===== config.mk =====
export PLATFORM = ihp-sg13g2
export DESIGN_NAME = sincos_cordic_flat
export DESIGN_NICKNAME = d
export VERILOG_FILES = /design/src/rtl/sincos_cordic_if.sv /design/src/rtl/sincos_cordic.sv /design/src/flat_wrapper.sv
export SDC_FILE = /design/constraint.sdc
export NUM_CORES = 1
export LEC_CHECK = 0
export BUFFER_PORTS_ARGS = -buffer_cell sg13g2_buf_2
export CORE_ASPECT_RATIO = 0.8
export CORE_MARGIN = 20
export CORE_UTILIZATION = 59
export DETAILED_ROUTE_END_ITERATION = 7
export GPL_TIMING_DRIVEN = 0
export PLACE_DENSITY = 0.84
export SETUP_SLACK_MARGIN = 0.15
export SYNTH_ARGS = -nofsm -noshare
export SYNTH_HDL_FRONTEND = slang
export SYNTH_SLANG_ARGS = --single-unit
export TNS_END_PERCENT = 20

===== constraint.sdc =====
create_clock -name clk -period 4.78 [get_ports clk]
set_input_delay 0.239 -clock clk [delete_from_list [all_inputs] [get_ports clk]]
set_output_delay 0.239 -clock clk [all_outputs]
set_load 0.01 [all_outputs]

===== src/rtl/sincos_cordic_if.sv =====
// Handshake and data bundle for the sin/cos CORDIC.
//   master: requester side, drives start/angle and observes the result.
//   slave : the CORDIC itself.
// Signals:
//   start   - request, sampled only while busy=0
//   angle   - signed Q8.24 degrees
//   busy    - computation in progress
//   done    - one-cycle pulse when cos_out/sin_out are updated
//   cos_out - signed Q2.30 cosine
//   sin_out - signed Q2.30 sine
interface sincos_cordic_if;
    logic        start;
    logic [31:0] angle;
    logic        busy;
    logic        done;
    logic [31:0] cos_out;
    logic [31:0] sin_out;

    modport master (output start, angle, input busy, done, cos_out, sin_out);
    modport slave  (input start, angle, output busy, done, cos_out, sin_out);
endinterface


===== src/rtl/sincos_cordic.sv =====
// Iterative rotation-mode CORDIC: angle in degrees (Q8.24) -> cos/sin (Q2.30).
// One micro-rotation per clock; the angle is folded into [-90,+90] first and
// the result negated when a fold took place.
// Ports:
//   clk   - system clock, rising edge
//   rst_n - asynchronous active-low reset
//   bus   - sincos_cordic_if.slave (start/angle in, busy/done/cos_out/sin_out out)
// Parameter:
//   ITER  - number of micro-rotations, 8..38
module sincos_cordic #(
    parameter int unsigned ITER = 32
) (
    input  logic            clk,
    input  logic            rst_n,
    sincos_cordic_if.slave  bus
);

    localparam logic [1:0] S_IDLE = 2'd0;
    localparam logic [1:0] S_LOAD = 2'd1;
    localparam logic [1:0] S_ROT  = 2'd2;
    localparam logic [1:0] S_DONE = 2'd3;

    // CORDIC gain compensation, round(0.6072529350 * 2^38)
    localparam logic signed [39:0] K      = 40'sd166920415758;
    // 180.0 degrees in Q8.32 exceeds the signed range; the fold arithmetic
    // is modulo 2^40 so the wrapped constant still gives the right result
    localparam logic [39:0]        DEG180 = 40'hB4_0000_0000;
    localparam logic signed [31:0] DEG90  = 32'sh5A00_0000;
    localparam logic signed [31:0] DEGM90 = -32'sh5A00_0000;
    localparam logic [5:0]         LAST   = 6'(ITER - 1);

    // atan(2^-idx) in degrees, Q8.32
    function automatic logic [39:0] atan_lut(input logic [5:0] idx);
        case (idx)
            6'd0:  atan_lut = 40'd193273528320;
            6'd1:  atan_lut = 40'd114096026022;
            6'd2:  atan_lut = 40'd60285206653;
            6'd3:  atan_lut = 40'd30601712202;
            6'd4:  atan_lut = 40'd15360239180;
            6'd5:  atan_lut = 40'd7687607525;
            6'd6:  atan_lut = 40'd3844741810;
            6'd7:  atan_lut = 40'd1922488225;
            6'd8:  atan_lut = 40'd961258780;
            6'd9:  atan_lut = 40'd480631223;
            6'd10: atan_lut = 40'd240315841;
            6'd11: atan_lut = 40'd120157949;
            6'd12: atan_lut = 40'd60078978;
            6'd13: atan_lut = 40'd30039490;
            6'd14: atan_lut = 40'd15019745;
            6'd15: atan_lut = 40'd7509872;
            6'd16: atan_lut = 40'd3754936;
            6'd17: atan_lut = 40'd1877468;
            6'd18: atan_lut = 40'd938734;
            6'd19: atan_lut = 40'd469367;
            6'd20: atan_lut = 40'd234684;
            6'd21: atan_lut = 40'd117342;
            6'd22: atan_lut = 40'd58671;
            6'd23: atan_lut = 40'd29335;
            6'd24: atan_lut = 40'd14668;
            6'd25: atan_lut = 40'd7334;
            6'd26: atan_lut = 40'd3667;
            6'd27: atan_lut = 40'd1833;
            6'd28: atan_lut = 40'd917;
            6'd29: atan_lut = 40'd458;
            6'd30: atan_lut = 40'd229;
            6'd31: atan_lut = 40'd115;
            6'd32: atan_lut = 40'd57;
            6'd33: atan_lut = 40'd29;
            6'd34: atan_lut = 40'd14;
            6'd35: atan_lut = 40'd7;
            6'd36: atan_lut = 40'd4;
            6'd37: atan_lut = 40'd2;
            default: atan_lut = '0;
        endcase
    endfunction

    logic [1:0]         state;
    logic signed [39:0] x, y, z;
    logic               neg;
    logic [5:0]         i;
    logic [31:0]        ang_q;
    logic               busy_q, done_q;
    logic [31:0]        cos_q, sin_q;

    logic [39:0]        ang_ext;
    logic signed [39:0] xs, ys, at;

    always_comb begin
        ang_ext = {ang_q, 8'b0};
        xs      = x >>> i;
        ys      = y >>> i;
        at      = $signed(atan_lut(i));
    end

    always_ff @(posedge clk or negedge rst_n) begin
        if (!rst_n) begin
            state  <= S_IDLE;
            x      <= '0;
            y      <= '0;
            z      <= '0;
            neg    <= 1'b0;
            i      <= '0;
            ang_q  <= '0;
            busy_q <= 1'b0;
            done_q <= 1'b0;
            cos_q  <= '0;
            sin_q  <= '0;
        end else begin
            done_q <= 1'b0;
            case (state)
                S_IDLE: begin
                    if (bus.start) begin
                        ang_q  <= bus.angle;
                        busy_q <= 1'b1;
                        state  <= S_LOAD;
                    end
                end
                S_LOAD: begin
                    // fold into [-90,+90]; exactly +/-90 stays unfolded
                    if ($signed(ang_q) > DEG90) begin
                        z   <= ang_ext - DEG180;
                        neg <= 1'b1;
                    end else if ($signed(ang_q) < DEGM90) begin
                        z   <= ang_ext + DEG180;
                        neg <= 1'b1;
                    end else begin
                        z   <= ang_ext;
                        neg <= 1'b0;
                    end
                    x     <= K;
                    y     <= '0;
                    i     <= '0;
                    state <= S_ROT;
                end
                S_ROT: begin
                    if (!z[39]) begin
                        x <= x - ys;
                        y <= y + xs;
                        z <= z - at;
                    end else begin
                        x <= x + ys;
                        y <= y - xs;
                        z <= z + at;
                    end
                    if (i == LAST) state <= S_DONE;
                    else           i     <= i + 6'd1;
                end
                S_DONE: begin
                    cos_q  <= neg ? -x[39:8] : x[39:8];
                    sin_q  <= neg ? -y[39:8] : y[39:8];
                    done_q <= 1'b1;
                    busy_q <= 1'b0;
                    state  <= S_IDLE;
                end
                default: state <= S_IDLE;
            endcase
        end
    end

    assign bus.busy    = busy_q;
    assign bus.done    = done_q;
    assign bus.cos_out = cos_q;
    assign bus.sin_out = sin_q;

endmodule

===== src/flat_wrapper.sv =====
// flat-port wrapper written by rule: the top's interface ports become plain ports
module sincos_cordic_flat 
#(
    parameter int unsigned ITER = 32
)
  (clk, rst_n, bus_start, bus_angle, bus_busy, bus_done, bus_cos_out, bus_sin_out);
  sincos_cordic_if bus_i ();
  input  logic clk;
  input  logic rst_n;
  input wire logic [$bits(bus_i.start)-1:0] bus_start;
  input wire logic [$bits(bus_i.angle)-1:0] bus_angle;
  output wire logic [$bits(bus_i.busy)-1:0] bus_busy;
  output wire logic [$bits(bus_i.done)-1:0] bus_done;
  output wire logic [$bits(bus_i.cos_out)-1:0] bus_cos_out;
  output wire logic [$bits(bus_i.sin_out)-1:0] bus_sin_out;
  assign bus_i.start = bus_start;
  assign bus_i.angle = bus_angle;
  assign bus_busy = bus_i.busy;
  assign bus_done = bus_i.done;
  assign bus_cos_out = bus_i.cos_out;
  assign bus_sin_out = bus_i.sin_out;
  sincos_cordic #(.ITER(ITER)) u_core (.clk(clk), .rst_n(rst_n), .bus(bus_i));
endmodule

==> impl_metrics.env <==
export IMPL_critPathLaunchType="flip-flop"
export IMPL_crit_fanout=8
export IMPL_drc=18
export IMPL_vias=41092
export IMPL_regToRegStartpoint="u_core.i[3]"
export IMPL_hpwl_um=153000
export IMPL_htreeDepth=3
export IMPL_critical_path_buf_inv_count=32
export IMPL_syn_inst=4153
export IMPL_antenna_found_initial=0
export IMPL_crit_type="flip-flop to flip-flop"
export IMPL_die_area_um2=115000
export IMPL_ys_seq_area_share_pct=21.0
export IMPL_synth_fp_nets=4188
export IMPL_cts_hold_buf=0
export IMPL_grt_max_degree=9
export IMPL_hold_ws_ps=110
export IMPL_grt_pass1_vias=35128
export IMPL_finalSetupViolations=57
export IMPL_report_final_slew_viol_count=0
export IMPL_die_h_um=308
export IMPL_wl_per_cell_um=42.9
export IMPL_clk_latency_ps=320
export IMPL_io_buffers=100
export IMPL_grt_overflow_total=0
export IMPL_hold_viol=0
export IMPL_first_pass_iters=8
export IMPL_crit_family="buffers and inverters"
export IMPL_worstPathRequired_ps=4970
export IMPL_yosysUniqueCellTypes=41
export IMPL_max_stage_delay_ps=230
export IMPL_drive_above_1_share_pct=16.1
export IMPL_regToRegEndpoint="u_core.x[31]"
export IMPL_fin_util_pct=73.2
export IMPL_syn_area_um2=52900
export IMPL_die_w_um=375
export IMPL_skew_ps=24.1
export IMPL_routed_wl_um=219000
export IMPL_fin_crit_sh_pct=133
export IMPL_rows=70
export IMPL_clk_pin_slew_ps=30
export IMPL_rsz0062_at_grt="true"
export IMPL_crit_top_cell="buf_1"
export IMPL_status="finished with violations"
export IMPL_synth_ff_type="dfrbpq_1"
export IMPL_grt_usage_pct=22.1
export IMPL_fmax_mhz=157
export IMPL_clock_sinks=227
export IMPL_fill_cells=3733
export IMPL_worstMarginPinSlew_ps=574
export IMPL_coreArea_um2=88500
export IMPL_r2r_slack_ps=-1570
export IMPL_timing_final_crit_period_ps=6350
export IMPL_tns_ps=-44550
export IMPL_final_cell_mix="buf_1 (917), o21ai_1 (482), nand2_1 (430)"
export IMPL_clockRootBuffer="buf_16"
export IMPL_clock_path_buffers=3
export IMPL_wl_metal2_um=70200
export IMPL_min_from="bus_angle[29]"
export IMPL_hold_class="input port to flip-flop"
export IMPL_nWellTaps=0
export IMPL_arrival_ps=6540
export IMPL_gp_congestion=0.796
export IMPL_initial_utilization_pct=59.8
export IMPL_grt_pass1_wl_um=285000
export IMPL_yosys_warnings=1
export IMPL_drv_fanout=0
export IMPL_diodes=0
export IMPL_metal4WireLength_um=46200
export IMPL_holdPathEnd="u_core.ang_q[29]"
export IMPL_slowest_stage="a21oi_2"
export IMPL_cap_viol_max_count=0
export IMPL_nets=5143
export IMPL_syn_area_per_cell_um2=12.7
export IMPL_ys_ff_latch=227
export IMPL_tritoncts="done"
export IMPL_vias_per_cell=8.04
export IMPL_reg2reg_depth=55
export IMPL_holdPathStages=3
export IMPL_setup_ws_ps=-1570
export IMPL_end_kind="flip-flop"
export IMPL_cts_made_buffers=38
export IMPL_area_growth_pct=22.4
export IMPL_fin_cells=5110
export IMPL_wl_metal3_um=81000
export IMPL_place_inst=4614
export IMPL_pin_count=101
export IMPL_drt_iter0_drc=6174
export IMPL_violations="DRC, setup timing"
export IMPL_max_slew_margin_pct=77.1
export IMPL_mostFrequentLayoutCell="buf_1"
export IMPL_antenna_left=0
per-layer routing:
metal	track usage, %	vias to the layer above	part of all wire, %
Metal5	6.50	-	9.9
Metal4	8.03	1477	21
Metal1	-	16422	-
Metal3	32.3	5496	37
Metal2	43.1	17697	32
worst max path at each step:
| stage | from | endpoint | slack [ps] | depth (start not counted) |
|---|---|---|---|---|
| floorplan | u_core.i[0] | u_core.y[39] | 310 | 39 |
| global placement | u_core.z[39] | u_core.x[39] | -1190 | 22 |
| detailed placement | u_core.z[39] | u_core.x[39] | -3470 | 37 |
| CTS | u_core.i[0] | u_core.z[20] | -510 | 60 |
| global route | u_core.i[3] | u_core.x[31] | -1580 | 55 |
| finish | u_core.i[3] | u_core.x[31] | -1570 | 55 |
synthesized netlist by cell type (all sizes together) (82+ instances only):
| library cell | count | area, um^2 |
|---|---|---|
| buf | 602 | 6280 |
| o21ai | 482 | 4370 |
| nand2 | 458 | 3340 |
| nor2 | 375 | 2750 |
| a21oi | 289 | 2640 |
| dfrbpq | 227 | 11100 |
| nand3 | 190 | 1720 |
| xnor2 | 189 | 2740 |
| mux2 | 184 | 3340 |
| nor3 | 151 | 1380 |
| inv | 115 | 640 |
| and2 | 114 | 1030 |
| mux4 | 89 | 3390 |
| a22oi | 87 | 944 |
| nand2b | 82 | 749 |
repair_timing:
| action | in CTS | in global routing |
|---|---|---|
| resized for setup | 374 | 163 |
| pin swaps | 158 | 140 |
| setup buffers | 324 | 130 |
| setup endpoints to repair | 113 | 68 |
flip-flops by register name (all words and copies together), names as in the netlist:
| signal | cells |
|---|---|
| u_core.bus.done | 1 |
| u_core.z | 40 |
| u_core.bus.cos_out | 32 |
| u_core.y | 40 |
| u_core.ang_q | 32 |
| u_core.bus.busy | 1 |
| u_core.neg | 1 |
| u_core.i | 6 |
| u_core.x | 40 |
| u_core.bus.sin_out | 32 |
| u_core.state | 2 |
worst reg2reg max path: cells and delay by family (launching register included):
family / cells / stage delay, ps
buf+inv: 32 / 3120
compound gates: 12 / 1440
simple gates: 10 / 1260
flops: 1 / 220
xor+xnor: 1 / 190
final cells by class:
class / instances / area [um^2] / area share (%)
inverter: 115 / 662 / 1.02
sequential: 227 / 11100 / 17.2
timing repair buffer: 915 / 8770 / 13.5
multi-input combinational: 3209 / 35600 / 55.0
clock buffer: 42 / 1910 / 2.94
buffer: 602 / 6710 / 10.4
kinds of logic (layout without fill, tap and decap cells):
logic type / after synthesis / in the layout / synth area share, %
XOR/XNOR: 266 / 266 / 7.30
AO/OA/AOI/OAI: 998 / 998 / 18.6
buffers and inverters: 717 / 1674 / 13.1
flip-flops: 227 / 227 / 21.0
multiplexers: 273 / 273 / 12.7
AND/OR/NAND/NOR: 1672 / 1672 / 27.3
stage by stage:
| stage | area (um^2) | setup WS, ps |
|---|---|---|
| detailed placement | 56400 | -3470 |
| CTS | 62900 | -505 |
| global route | 64800 | -1580 |
| floorplan | 52900 | 314 |
| global placement | 53800 | -1190 |
| finish | 64800 | -1570 |
Power is left out: the tool's default activity adds up to more than one toggle a clock period on the data nets, which glitch-free logic cannot reach.
